<file path="src/rtl/biu_pkg.sv">
// Shared types for the bus interface unit: the channel identifier and the
// tag that travels alongside each accepted request while memory responds.
package biu_pkg;

  typedef enum logic {
    CH_IFU = 1'b0,
    CH_LSU = 1'b1
  } ch_e;

  typedef struct packed {
    logic vld;
    ch_e  ch;
    logic is_write;
  } tag_t;

endpackage

</file>
<file path="src/rtl/biu_rsp_fifo.sv">
// Per-channel response FIFO.
// Ports: clk, rst (sync, active high); push_i/data_i write side;
//        pop_i/data_o read side (data_o is the head, 0 when empty);
//        count_o current occupancy.
module biu_rsp_fifo #(
  parameter int unsigned DW        = 32,
  parameter int unsigned RSP_DEPTH = 2
) (
  input  logic                           clk,
  input  logic                           rst,
  input  logic                           push_i,
  input  logic [DW-1:0]                  data_i,
  input  logic                           pop_i,
  output logic [DW-1:0]                  data_o,
  output logic [$clog2(RSP_DEPTH+1)-1:0] count_o
);

  localparam int unsigned PW = $clog2(RSP_DEPTH);
  localparam int unsigned CW = $clog2(RSP_DEPTH + 1);

  logic [DW-1:0] mem_q [RSP_DEPTH];
  logic [PW-1:0] wr_ptr_q;
  logic [PW-1:0] rd_ptr_q;
  logic [CW-1:0] count_q;
  logic          do_pop;

  assign do_pop  = pop_i && (count_q != '0);
  assign data_o  = (count_q != '0) ? mem_q[rd_ptr_q] : '0;
  assign count_o = count_q;

  // Storage carries no reset; emptiness is tracked by count_q alone.
  always_ff @(posedge clk) begin
    if (push_i) begin
      mem_q[wr_ptr_q] <= data_i;
    end
  end

  // Pointers wrap naturally because the depth is a power of two.
  always_ff @(posedge clk) begin
    if (rst) begin
      wr_ptr_q <= '0;
      rd_ptr_q <= '0;
      count_q  <= '0;
    end else begin
      if (push_i) begin
        wr_ptr_q <= wr_ptr_q + PW'(1);
      end
      if (do_pop) begin
        rd_ptr_q <= rd_ptr_q + PW'(1);
      end
      case ({push_i, do_pop})
        2'b10:   count_q <= count_q + CW'(1);
        2'b01:   count_q <= count_q - CW'(1);
        default: count_q <= count_q;
      endcase
      // Upstream credit accounting must never let a push hit a full FIFO.
      assert (!(push_i && (count_q == CW'(RSP_DEPTH)) && !do_pop));
    end
  end

endmodule

</file>
<file path="src/rtl/biu_arb.sv">
// Bus interface unit arbiter: round-robin between instruction fetch and
// load/store requests onto one memory port, tracks each accepted request
// through a MEM_LAT-deep tag pipeline and returns responses in order per
// channel through independent response FIFOs.
// Ports: clk, rst (sync, active high);
//        ifu2biu_req_* / biu2ifu_rsp_*  fetch request / instruction return;
//        lsu2biu_req_* / biu2lsu_rsp_*  load-store request / data return;
//        addr, wdata, wen, wstrb, rdata  memory port.
module biu_arb
  import biu_pkg::*;
#(
  parameter int unsigned AW        = 32,
  parameter int unsigned DW        = 32,
  parameter int unsigned MEM_LAT   = 1,
  parameter int unsigned RSP_DEPTH = 2
) (
  input  logic            clk,
  input  logic            rst,
  input  logic            ifu2biu_req_vld,
  output logic            ifu2biu_req_rdy,
  input  logic [AW-1:0]   ifu2biu_req_pc,
  output logic            biu2ifu_rsp_vld,
  input  logic            biu2ifu_rsp_rdy,
  output logic [DW-1:0]   biu2ifu_rsp_inst,
  input  logic            lsu2biu_req_vld,
  output logic            lsu2biu_req_rdy,
  input  logic [AW-1:0]   lsu2biu_req_addr,
  input  logic            lsu2biu_req_wen,
  input  logic [DW-1:0]   lsu2biu_req_wdata,
  input  logic [DW/8-1:0] lsu2biu_req_wstrb,
  output logic            biu2lsu_rsp_vld,
  input  logic            biu2lsu_rsp_rdy,
  output logic [DW-1:0]   biu2lsu_rsp_rdata,
  output logic [AW-1:0]   addr,
  input  logic [DW-1:0]   rdata,
  output logic [DW-1:0]   wdata,
  output logic            wen,
  output logic [DW/8-1:0] wstrb
);

  localparam int unsigned CW  = $clog2(RSP_DEPTH + 1);
  localparam int unsigned CW1 = CW + 1;

  logic [CW-1:0] ifu_cnt, lsu_cnt;
  logic [CW-1:0] ifu_infl_q, ifu_infl_d;
  logic [CW-1:0] lsu_infl_q, lsu_infl_d;
  ch_e           last_q, last_d;
  tag_t          tag_q [MEM_LAT];
  tag_t          tag_new, tag_out;
  logic          ifu_req, lsu_req, ifu_gnt, lsu_gnt;
  logic          ifu_push, lsu_push;
  logic [DW-1:0] push_data, ifu_head, lsu_head;

  // A channel may request only while buffered + in-flight responses leave room.
  assign ifu_req = !rst && ifu2biu_req_vld &&
                   ((CW1'(ifu_cnt) + CW1'(ifu_infl_q)) < CW1'(RSP_DEPTH));
  assign lsu_req = !rst && lsu2biu_req_vld &&
                   ((CW1'(lsu_cnt) + CW1'(lsu_infl_q)) < CW1'(RSP_DEPTH));

  // On a tie the channel not granted last wins.
  assign lsu_gnt = lsu_req && (!ifu_req || (last_q == CH_IFU));
  assign ifu_gnt = ifu_req && !lsu_gnt;

  assign ifu2biu_req_rdy = ifu_gnt;
  assign lsu2biu_req_rdy = lsu_gnt;

  // Memory port carries the winner; everything is zero when nothing transfers.
  assign addr  = lsu_gnt ? lsu2biu_req_addr : (ifu_gnt ? ifu2biu_req_pc : '0);
  assign wen   = lsu_gnt && lsu2biu_req_wen;
  assign wdata = lsu_gnt ? lsu2biu_req_wdata : '0;
  assign wstrb = lsu_gnt ? lsu2biu_req_wstrb : '0;

  assign tag_new = '{vld: ifu_gnt || lsu_gnt,
                     ch: (lsu_gnt ? CH_LSU : CH_IFU),
                     is_write: wen};

  // The tag leaves the pipe in the cycle its rdata is valid.
  assign tag_out   = tag_q[MEM_LAT-1];
  assign ifu_push  = tag_out.vld && (tag_out.ch == CH_IFU);
  assign lsu_push  = tag_out.vld && (tag_out.ch == CH_LSU);
  assign push_data = tag_out.is_write ? '0 : rdata;

  // In-flight counters and round-robin pointer next state.
  always_comb begin
    ifu_infl_d = ifu_infl_q;
    lsu_infl_d = lsu_infl_q;
    last_d     = last_q;
    if (ifu_gnt)  ifu_infl_d = ifu_infl_d + CW'(1);
    if (ifu_push) ifu_infl_d = ifu_infl_d - CW'(1);
    if (lsu_gnt)  lsu_infl_d = lsu_infl_d + CW'(1);
    if (lsu_push) lsu_infl_d = lsu_infl_d - CW'(1);
    if (lsu_gnt) begin
      last_d = CH_LSU;
    end else if (ifu_gnt) begin
      last_d = CH_IFU;
    end
  end

  // Reset points the round-robin at IFU so LSU wins the first tie.
  always_ff @(posedge clk) begin
    if (rst) begin
      ifu_infl_q <= '0;
      lsu_infl_q <= '0;
      last_q     <= CH_IFU;
      for (int i = 0; i < MEM_LAT; i++) begin
        tag_q[i] <= '0;
      end
    end else begin
      ifu_infl_q <= ifu_infl_d;
      lsu_infl_q <= lsu_infl_d;
      last_q     <= last_d;
      tag_q[0]   <= tag_new;
      for (int i = 1; i < MEM_LAT; i++) begin
        tag_q[i] <= tag_q[i-1];
      end
    end
  end

  biu_rsp_fifo #(.DW(DW), .RSP_DEPTH(RSP_DEPTH)) u_ifu_fifo (
    .clk     (clk),
    .rst     (rst),
    .push_i  (ifu_push),
    .data_i  (push_data),
    .pop_i   (biu2ifu_rsp_vld && biu2ifu_rsp_rdy),
    .data_o  (ifu_head),
    .count_o (ifu_cnt)
  );

  biu_rsp_fifo #(.DW(DW), .RSP_DEPTH(RSP_DEPTH)) u_lsu_fifo (
    .clk     (clk),
    .rst     (rst),
    .push_i  (lsu_push),
    .data_i  (push_data),
    .pop_i   (biu2lsu_rsp_vld && biu2lsu_rsp_rdy),
    .data_o  (lsu_head),
    .count_o (lsu_cnt)
  );

  // Responses are suppressed while reset is held.
  assign biu2ifu_rsp_vld   = !rst && (ifu_cnt != '0);
  assign biu2ifu_rsp_inst  = rst ? '0 : ifu_head;
  assign biu2lsu_rsp_vld   = !rst && (lsu_cnt != '0);
  assign biu2lsu_rsp_rdata = rst ? '0 : lsu_head;

endmodule

</file>
<file path="config.mk">
export PLATFORM = asap7
export DESIGN_NAME = biu_arb
export DESIGN_NICKNAME = d
export VERILOG_FILES = /design/src/rtl/biu_pkg.sv /design/src/rtl/biu_rsp_fifo.sv /design/src/rtl/biu_arb.sv
export SDC_FILE = /design/constraint.sdc
export NUM_CORES = 1
export LEC_CHECK = 0
export BUFFER_PORTS_ARGS = -buffer_cell BUFx2_ASAP7_75t_R
export CAP_MARGIN = 20
export CORE_UTILIZATION = 45
export CORNER = TC
export DETAILED_ROUTE_END_ITERATION = 8
export PLACE_DENSITY = 0.73
export REMOVE_ABC_BUFFERS = 1
export SYNTH_ARGS = -nofsm -noshare
export SYNTH_HDL_FRONTEND = slang
export SYNTH_SLANG_ARGS = --single-unit
</file>
<file path="constraint.sdc">
# times in ps, capacitances in fF
create_clock -name clk -period 330 [get_ports clk]
set_input_delay 49.5 -clock clk [delete_from_list [all_inputs] [get_ports clk]]
set_output_delay 49.5 -clock clk [all_outputs]
set_load 2 [all_outputs]
</file>
==> reports/results.tsv, run 1 <==
metric	value	unit
run_status	finished with violations	
violations	setup timing	
pwr_density_cell	15900	nW/um^2
drc	0	
antennaDiodeCount	0	
max_stage_delay	66	ps
p_int	1.69	mW
cts_max_path_buffers	2	
grt_pass1_wl	4490	um
crit_arrival	335	ps
num-nets-final	1305	
synthToLayoutAreaGrowth	37.3	%
floorplan.initialDensity	46.0	%
dp.final_hpwl	1890	um
route.vias.total	9301	
grt_start_max_net_pins	49	
max_slew.worst_pin.slew	116	ps
numCtsBuffers	17	
largest_clock_skew_in_the_final_design	5.46	ps
final_report_max_slew_violation_count	0	
dieWidth	17.4	um
finalHoldViolCount	0	
drive_above_1_share	50.4	%
power.switching_fraction	27.4	%
rsz0062_at_grt	true	
yosysUniqueCellTypes	34	
cts.clk_slew.worst_paths	16	ps
grt_util_all_layers	11.7	%
worst-path-buf-inv	3	
final_cell_mix	DFFHQNx1_ASAP7_75t_R (144), BUFx2_ASAP7_75t_R (143), NAND2x1_ASAP7_75t_R (133), BUFx3_ASAP7_75t_R (132)	
clock_tree.root_cell	BUFx4_ASAP7_75t_R	
ys_seq_area_share	39.9	%
worstPathMaxFanout	7	
drtAntennaViolNets	0	
grt-ovfl-total	0	
maxSlewHeadroom	63.7	%
drt-wirelength-per-cell	2.32	um
ir_drop	6.79	mV
die_area	303	sq um
hold_class	input port to flop	
power_frac_clock	26.5	%
total_leakage_power	160	nW
drv.max_cap_violation_count	0	
path_class	flop to primary output	
part_of_the_cycle_the_worst_path_needs	117	%
core.rowCount	56	
min_hold_slack	7.94	ps
cts.htree.levels	4	
power.share.combinational	31.0	%
share_seq_of_total_power	42.6	%
syn_inst	862	
core	232	sq um
tns	-4725	ps
synth_top_cells_by_area	DFFHQNx1_ASAP7_75t_R (40%), NAND2x1_ASAP7_75t_R (11%), OA211x2_ASAP7_75t_R (7.2%), OA21x2_ASAP7_75t_R (6.7%), AND3x1_ASAP7_75t_R (5.9%)	
via_per_inst	7.20	
placed_area	126	sq um
yosysWarningCount	1	
critPathLaunchType	flop	
mappedNetlistArea	107	sq um
setup_viol	132	
routed_wirelength	3000	um
post-route-util	63.2	%
fp.dieH	17.4	um
crit_path_leading_delay_family	simple AND/OR/NAND/NOR gates	
clock_latency	84	ps
fillCellCount	1195	
crit_required	281	ps
synth_largest_type_area_fraction	39.9	%
io_pins	276	
synth.ff_latch_count	146	
finish.instance_area	146	sq um
place_worst_setup_slack	21.3	ps
critical_path.cell_chain	NAND2x1, OR5x2, BUFx6f, BUFx12f, AO32x1, BUFx3	
synthesis.area_per_instance	0.124	sq um
final_common_cell	DFFHQNx1_ASAP7_75t_R	
worst_slack	-54.5	ps
critical_path.endpoint_type	primary output	
drt_first_pass_iters	4	
tritoncts	built	
drt_iter0_markers	160	
crit_slowest_cell	OR5x2_ASAP7_75t_R	
clkSinkCount	146	
p_sw	0.637	mW
io_buffer_count	275	
max_freq	2.60	GHz
routabilityCongestion	0.750	
grt_pass1_vias	8575	
synth_largest_area_cell	DFFHQNx1_ASAP7_75t_R	
timing.final.crit_period	384	ps
==> state kept, by name, summed over array words and instances (netlist names), named ones only <==
name                 count
lsu_infl_q               2
u_ifu_fifo.wr_ptr_q      1
u_lsu_fifo.mem_q        64
last_q                   1
tag_q                    3
u_ifu_fifo.mem_q        64
u_lsu_fifo.count_o       2
u_ifu_fifo.rd_ptr_q      1
ifu_infl_q               2
u_ifu_fifo.count_o       2
u_lsu_fifo.rd_ptr_q      1
u_lsu_fifo.wr_ptr_q      1
==> cell families (layout without fill, tap and decap cells) <==
group,after synthesis,in the layout,synth area share [%]
XOR/XNOR,5,5,0.752
flip-flops,146,146,39.9
AO/OA/AOI/OAI,248,253,24.6
buffers and inverters,156,468,9.07
AND/OR/NAND/NOR,307,307,25.7
==> layer usage <==
metal  vias to the layer above  GRT usage (%)  wire [um]
M1                        3553              -          -
M2                        4900           24.5       1080
M3                         716           22.8       1390
M4                         124           5.89        380
M5                           4           3.76        123
M6                           4         0.0415          1
M7                           -          0.641         18
==> repair_timing <==
item,4_1_cts,5_1_grt
gates resized for setup,180,86
hold buffers,2,1
endpoints found under the setup margin,136,137
pin swaps,54,58
setup buffers,26,8
gates cloned,24,3
endpoints found under the hold margin,2,1
==> cell usage after synthesis (all sizes together) <==
| cell | n |
|---|---|
| OR4 | 3 |
| XNOR2 | 4 |
| AND2 | 39 |
| BUF | 77 |
| AOI211 | 2 |
| AOI22 | 1 |
| OAI21 | 1 |
| AO211 | 2 |
| AOI21 | 3 |
| INV | 79 |
| OR3 | 3 |
| XOR2 | 1 |
| AND4 | 7 |
| AO32 | 32 |
| AND5 | 2 |
| AND3 | 72 |
| OA211 | 66 |
| OA21 | 70 |
| NOR2 | 38 |
| AO21 | 71 |
| NAND2 | 135 |
| OR5 | 3 |
| DFFHQN | 146 |
| NOR3 | 1 |
| OR2 | 4 |
==> tightest hold or removal path, delay by kind of cell <==
family / cells / cell delay, ps
buffers and inverters: 1 / 21
AO/OA/AOI/OAI: 2 / 34
==> power groups by stage <==
stage / registers [mW] / clock network, mW / logic (mW)
6_report: 0.991 / 0.616 / 0.721
3_3_place_gp: 1.01 / 0 / 0.630
5_1_grt: 1.00 / 0.637 / 0.756
4_1_cts: 0.992 / 0.621 / 0.693
2_1_floorplan: 1.01 / 0 / 0.510
3_5_place_dp: 1.01 / 0 / 0.635
==> layout make-up <==
cell class                 instances  area [sq um]  area share (%)
inverter                          79          3.62            2.47
clock buffer                      27          6.18            4.22
tap                              112          3.27            2.23
clock inverter                     5         0.656           0.448
sequential                       146          42.6            29.1
multi-input combinational        565          55.2            37.7
timing repair inverter             4         0.321           0.219
timing repair buffer             353          34.6            23.6
==> final timing paths <==
| kind | end | slack [ps] | from | cells after the start |
|---|---|---|---|---|
| setup / recovery | addr[10] | -54 | u_ifu_fifo.count_o[1] | 6 |
| hold / removal | ifu_infl_q[1] | 8 | rst | 3 |
| setup reg to reg | u_lsu_fifo.rd_ptr_q | 42 | u_lsu_fifo.count_o[0] | 9 |
| hold reg to reg | u_ifu_fifo.mem_q[1][0] | 65 | u_ifu_fifo.mem_q[1][0] | 2 |
==> stage by stage <==
| stage | cells | total power, mW |
|---|---|---|
| after detailed placement | 1196 | 1.65 |
| after global routing | 1291 | 2.39 |
| after floorplan | 785 | 1.52 |
| after CTS | 1279 | 2.31 |
| final | 1291 | 2.33 |
| after global placement | 1196 | 1.64 |
Note: power is estimated with default switching activity, not from simulation.
==> inputs of run 2 (changes only) <==
--- a/config.mk
+++ b/config.mk
@@ -7,6 +7,7 @@
 export LEC_CHECK = 0
 export BUFFER_PORTS_ARGS = -buffer_cell BUFx2_ASAP7_75t_R
 export CAP_MARGIN = 20
+export CORE_MARGIN = 0.75
 export CORE_UTILIZATION = 45
 export CORNER = TC
 export DETAILED_ROUTE_END_ITERATION = 8
==> reports/results.tsv, run 2 (synthesis gave the netlist of run 1 again) <==
metric	value	unit
cts.clk_slew.worst_paths	17	ps
timing.final.crit_period	388	ps
final_report_max_slew_violation_count	0	
final_common_cell	BUFx2_ASAP7_75t_R	
worst_slack	-58.3	ps
total_leakage_power	149	nW
drive_above_1_share	49.4	%
tritoncts	built	
ir_drop	5.56	mV
max_stage_delay	63	ps
clkSinkCount	146	
num-nets-final	1281	
grt_start_max_net_pins	66	
antennaDiodeCount	0	
crit_required	281	ps
drt_first_pass_iters	5	
cts.htree.levels	4	
placed_area	127	sq um
route.vias.total	9017	
crit_arrival	339	ps
min_hold_slack	7.57	ps
cts_max_path_buffers	2	
fp.dieH	16.9	um
final_cell_mix	BUFx2_ASAP7_75t_R (156), DFFHQNx1_ASAP7_75t_R (144), NAND2x1_ASAP7_75t_R (133), BUFx3_ASAP7_75t_R (110), INVx1_ASAP7_75t_R (74)	
crit_slowest_cell	DFFHQNx1_ASAP7_75t_R	
routed_wirelength	2780	um
io_pins	276	
rsz0062_at_grt	true	
drt_iter0_markers	172	
largest_clock_skew_in_the_final_design	5.11	ps
floorplan.initialDensity	45.8	%
finish.instance_area	142	sq um
core	233	sq um
hold_class	input port to flop	
drt-wirelength-per-cell	2.19	um
clock_tree.root_cell	BUFx4_ASAP7_75t_R	
core.rowCount	56	
setup_viol	136	
post-route-util	61.1	%
p_total	2.28	mW
biggestRegsByFlops	u_ifu_fifo.mem_q: 64 flops, u_lsu_fifo.mem_q: 64 flops, tag_q: 3 flops	
via_per_inst	7.12	
max_freq	2.58	GHz
grt_pass1_vias	8345	
critical_path.cell_chain	BUFx3, OR2x2, AND5x2, BUFx6f, BUFx6f, AO32x1, BUFx3	
grt_pass1_wl	4210	um
critical_path.endpoint_type	primary output	
clock_latency	85	ps
pwr_density_cell	16000	nW/um^2
numCtsBuffers	17	
dieWidth	16.9	um
violations	setup timing	
part_of_the_cycle_the_worst_path_needs	118	%
finalHoldViolCount	0	
die_area	286	sq um
dp.final_hpwl	1790	um
drc	0	
drv.max_cap_violation_count	0	
maxSlewHeadroom	27.9	%
routabilityCongestion	0.695	
run_status	finished with violations	
drtAntennaViolNets	0	
critPathLaunchType	flop	
grt_util_all_layers	11.6	%
path_class	flop to primary output	
worstPathMaxFanout	13	
grt-ovfl-total	0	
max_slew.worst_pin.slew	231	ps
io_buffer_count	275	
synthToLayoutAreaGrowth	33.3	%
==> run 2: cell count changes in the layout (fill, tap and decap cells not counted), moves of 3 or more <==
| cell | before | now |
|---|---|---|
| BUFx2_ASAP7_75t_R | 143 | 156 |
| INVx4_ASAP7_75t_R | 4 | 1 |
| BUFx3_ASAP7_75t_R | 132 | 110 |
| BUFx12f_ASAP7_75t_R | 10 | 3 |
| INVx5_ASAP7_75t_R | 1 | 5 |
| BUFx6f_ASAP7_75t_R | 65 | 61 |
| OA21x2_ASAP7_75t_R | 75 | 71 |
==> run 2: through the flow <==
| step | setup slack [ps] | setup TNS [ps] | cells |
|---|---|---|---|
| 2_1_floorplan | -123 | -14022 | 785 |
| 3_3_place_gp | 22.8 | 0 | 1195 |
| 3_5_place_dp | 19.5 | 0 | 1195 |
| 4_1_cts | -56.0 | -5538 | 1262 |
| 5_1_grt | -66.7 | -6693 | 1267 |
| 6_report | -58.3 | -5371 | 1267 |
==> run 2: path summary, 6_finish.rpt <==
kind | start | end | slack (ps) | cells after the start
setup / recovery | u_lsu_fifo.count_o[0] | addr[15] | -58 | 7
hold / removal | rdata[1] | u_lsu_fifo.mem_q[1][1] | 8 | 3
setup reg to reg | tag_q[0][1] | u_lsu_fifo.mem_q[0][29] | 21 | 5
hold reg to reg | u_ifu_fifo.mem_q[1][1] | u_ifu_fifo.mem_q[1][1] | 65 | 2
==> run 2: cell type report <==
cell class / count / area [sq um]
sequential: 146 / 42.6
inverter: 79 / 3.59
timing repair inverter: 3 / 0.233
tap: 112 / 3.27
fill: 1216 / 90.4
timing repair buffer: 334 / 31.3
clock inverter: 9 / 1.11
multi-input combinational: 561 / 54.8
clock buffer: 23 / 5.35
==> run 2: routing by layer <==
layer	part of all wire, %	wire length [um]	GRT usage, %	up-vias
M1	-	-	-	3497
M2	37	1020	24.3	4758
M3	47	1310	22.6	627
M4	12	329	5.72	135
M5	4.4	121	4.35	0
M6	0	0	0	0
M7	0	0	0	-
==> run 2: timing repair <==
action / in CTS / in global routing
resized for setup: 182 / 45
hold buffers: 3 / 0
endpoints found under the hold margin: 2 / 0
pin swaps: 25 / 31
setup buffers: 18 / 5
cloned: 14 / 4
setup endpoints to repair: 135 / 136
==> run 2: power by group <==
| part | internal [mW] | switching (mW) | leakage [nW] |
|---|---|---|---|
| Sequential | 0.869 | 0.122 | 33.2 |
| Combinational | 0.407 | 0.292 | 107 |
| Clock | 0.359 | 0.227 | 9.28 |
| Total | 1.63 | 0.641 | 149 |
==> run 2: worst max-delay path, delay by kind of cell, from the launching register on <==
family,cells,cell delay [ps]
AOI/OAI and AO/OA,1,27
DFF,1,63
and+or+nand+nor,2,61
buffers and inverters,4,97
==> inputs of run 3 (changes only) <==
--- a/config.mk
+++ b/config.mk
@@ -5,14 +5,13 @@
 export SDC_FILE = /design/constraint.sdc
 export NUM_CORES = 1
 export LEC_CHECK = 0
+export ABC_AREA = 1
 export BUFFER_PORTS_ARGS = -buffer_cell BUFx2_ASAP7_75t_R
-export CAP_MARGIN = 20
 export CORE_MARGIN = 0.75
 export CORE_UTILIZATION = 45
 export CORNER = TC
 export DETAILED_ROUTE_END_ITERATION = 8
-export PLACE_DENSITY = 0.73
-export REMOVE_ABC_BUFFERS = 1
+export PLACE_DENSITY = 0.72
 export SYNTH_ARGS = -nofsm -noshare
 export SYNTH_HDL_FRONTEND = slang
 export SYNTH_SLANG_ARGS = --single-unit
==> reports/results.tsv, run 3 <==
metric	value	unit
run_status	finished with violations	
violations	setup timing	
antennaDiodeCount	0	
clock_tree.root_cell	BUFx4_ASAP7_75t_R	
critPathLaunchType	flop	
cts.htree.levels	4	
min_hold_slack	1.73	ps
dieWidth	17.4	um
m2Wirelength	1010	um
routed_wirelength	2850	um
io_pins	276	
min_delay_worst_endpoint	u_ifu_fifo.mem_q[0][4]	
cts.clk_slew.worst_paths	17	ps
m3RoutedLength	1390	um
part_of_the_cycle_the_worst_path_needs	112	%
floorplan.initialDensity	45.7	%
max_freq	2.70	GHz
grt_pass1_wl	4440	um
timing.final.crit_period	371	ps
top_flip_flop_cell_by_instance_count_after_synthesis	DFFHQNx1_ASAP7_75t_R	
worstPathMaxFanout	20	
largest_clock_skew_in_the_final_design	6.31	ps
ys_seq_area_share	37.5	%
crit_path_leading_delay_family	buffers and inverters	
max_stage_delay	67	ps
ranking_of_synthesized_cells_by_instance_count	INVx1_ASAP7_75t_R (149), DFFHQNx1_ASAP7_75t_R (146), OAI21x1_ASAP7_75t_R (135), NOR2x1_ASAP7_75t_R (102), OR3x1_ASAP7_75t_R (98)	
routed-wl-m4	336	um
synth_largest_type_area_fraction	37.5	%
numCtsBuffers	17	
reg2regPathDepth	10	
synth_top_cells_by_area	DFFHQNx1_ASAP7_75t_R (37%), OAI21x1_ASAP7_75t_R (14%), NOR2x1_ASAP7_75t_R (7.9%), OR3x1_ASAP7_75t_R (7.5%), INVx1_ASAP7_75t_R (5.7%)	
async_flop_share	0	%
place.detailed.instances	1308	
grt_util_all_layers	11.4	%
hold_class	input port to flop	
core.rowCount	58	
crit-reg2reg-launch	u_lsu_fifo.count_o[0]	
io_buffer_count	275	
post-route-util	61.8	%
finalHoldViolCount	0	
drv.max_cap_violation_count	0	
grt-ovfl-total	0	
max_slew.worst_pin.slew	156	ps
dp.final_hpwl	1920	um
sequential_cell_area	42.6	sq um
final_report_max_slew_violation_count	0	
core	249	sq um
clkSinkCount	146	
final-instance-count-excl-fill	1411	
ff2ff_setup_slack	33	ps
postSynthNetCount	1105	
fp.dieH	17.4	um
route.vias.total	9469	
drtAntennaViolNets	0	
grt_pass1_vias	9283	
yosysWarningCount	1	
pwr_density_cell	17100	nW/um^2
clock_latency	86	ps
synthToLayoutAreaGrowth	35.1	%
synth.ff_latch_count	146	
drt_iter0_markers	143	
worst-path-buf-inv	3	
drive_above_1_share	40.2	%
cts_max_path_buffers	2	
rr_endpoint	u_lsu_fifo.count_o[1]	
drc	0	
multiInputGateArea	60.4	sq um
rsz0062_at_grt	true	
syn_inst	966	
tritoncts	built	
whs_path_depth	3	
placed_area	134	sq um
routabilityCongestion	0.595	
die_area	302	sq um
worst_slack	-40.7	ps
maxSlewHeadroom	51.4	%
yosysMostFrequentCell	INVx1_ASAP7_75t_R	
synthesis.area_per_instance	0.118	sq um
drt-wirelength-per-cell	2.02	um
finish.instance_area	154	sq um
total_leakage_power	156	nW
yosysUniqueCellTypes	29	
timing.hold.worst.start	rdata[4]	
crit_slowest_cell	DFFHQNx1_ASAP7_75t_R	
final_cell_mix	BUFx2_ASAP7_75t_R (197), DFFHQNx1_ASAP7_75t_R (142), OAI21x1_ASAP7_75t_R (135), INVx1_ASAP7_75t_R (132), BUFx3_ASAP7_75t_R (131)	
crit_arrival	321	ps
grt_start_max_net_pins	65	
ir_drop	6.70	mV
place_worst_setup_slack	30.9	ps
biggestRegsByFlops	u_ifu_fifo.mem_q: 64 flops, u_lsu_fifo.mem_q: 64 flops, tag_q: 3 flops	
critical_path.cell_chain	NAND2x2, BUFx6f, NOR3x2, AOI21x1, BUFx10, AND2x2, BUFx2	
mappedNetlistArea	114	sq um
via_per_inst	6.71	
fillCellCount	1351	
synth_largest_area_cell	DFFHQNx1_ASAP7_75t_R	
num-nets-final	1421	
setup_viol	135	
path_class	flop to primary output	
crit_required	281	ps
final_common_cell	BUFx2_ASAP7_75t_R	
critical_path.endpoint_type	primary output	
drt_first_pass_iters	4	
run 3: layout make-up:
class	count	area share, %
Multi-Input combinational cell	593	39.3
Tap cell	116	2.20
Inverter	153	4.61
Sequential cell	146	27.8
Clock inverter	12	1.39
Clock buffer	20	2.90
Timing Repair Buffer	371	21.8
run 3: where the power goes:
group	internal [mW]	switching (mW)
logic	0.467	0.461
registers	0.968	0.175
clock network	0.308	0.242
total	1.74	0.878
run 3: what timing repair did:
item	in CTS	in global routing
cloned	7	3
setup buffers	24	10
hold endpoints to repair	26	7
setup endpoints to repair	136	137
hold buffers	24	7
resized for setup	122	121
pin swaps	30	24
run 3: through the flow:
step,power (mW),TNS (ps)
after floorplan,1.77,0
after global placement,1.92,0
after detailed placement,1.93,0
after CTS,2.56,-3512
after global routing,2.70,-5290
final,2.62,-3724
run 3: cell families after synthesis:
kind of cell | synth area share, %
AOI/OAI and AO/OA | 24.1
xor gates and xnor gates | 1.00
buffers and inverters | 10.9
DFF | 37.5
and+or+nand+nor | 26.5
run 3: worst register-to-register path: cells and delay by family (launching register included):
family	cells	stage delay [ps]
AO/OA/AOI/OAI	1	17
XOR/XNOR	1	35
buffers and inverters	5	110
flip-flops	1	67
AND/OR/NAND/NOR	3	52
run 3: routing by layer:
| metal | vias to the layer above | GRT usage (%) | part of all wire [%] |
|---|---|---|---|
| M1 | 3772 | - | - |
| M2 | 4875 | 24.0 | 35 |
| M3 | 661 | 23.2 | 49 |
| M4 | 159 | 4.67 | 12 |
| M5 | 2 | 3.62 | 4.0 |
| M6 | 0 | 0 | 0.035 |
| M7 | - | 0 | 0 |
run 3: how the worst max path moves through the flow:
stage	startpoint	to	depth (start not counted)
global placement	u_lsu_fifo.count_o[0]	wstrb[2]	7
floorplan	u_lsu_fifo.count_o[0]	wdata[25]	6
CTS	lsu_infl_q[1]	wdata[31]	7
finish	u_ifu_fifo.count_o[1]	wdata[31]	7
global route	u_ifu_fifo.count_o[1]	wdata[31]	7
detailed placement	rst	addr[18]	8
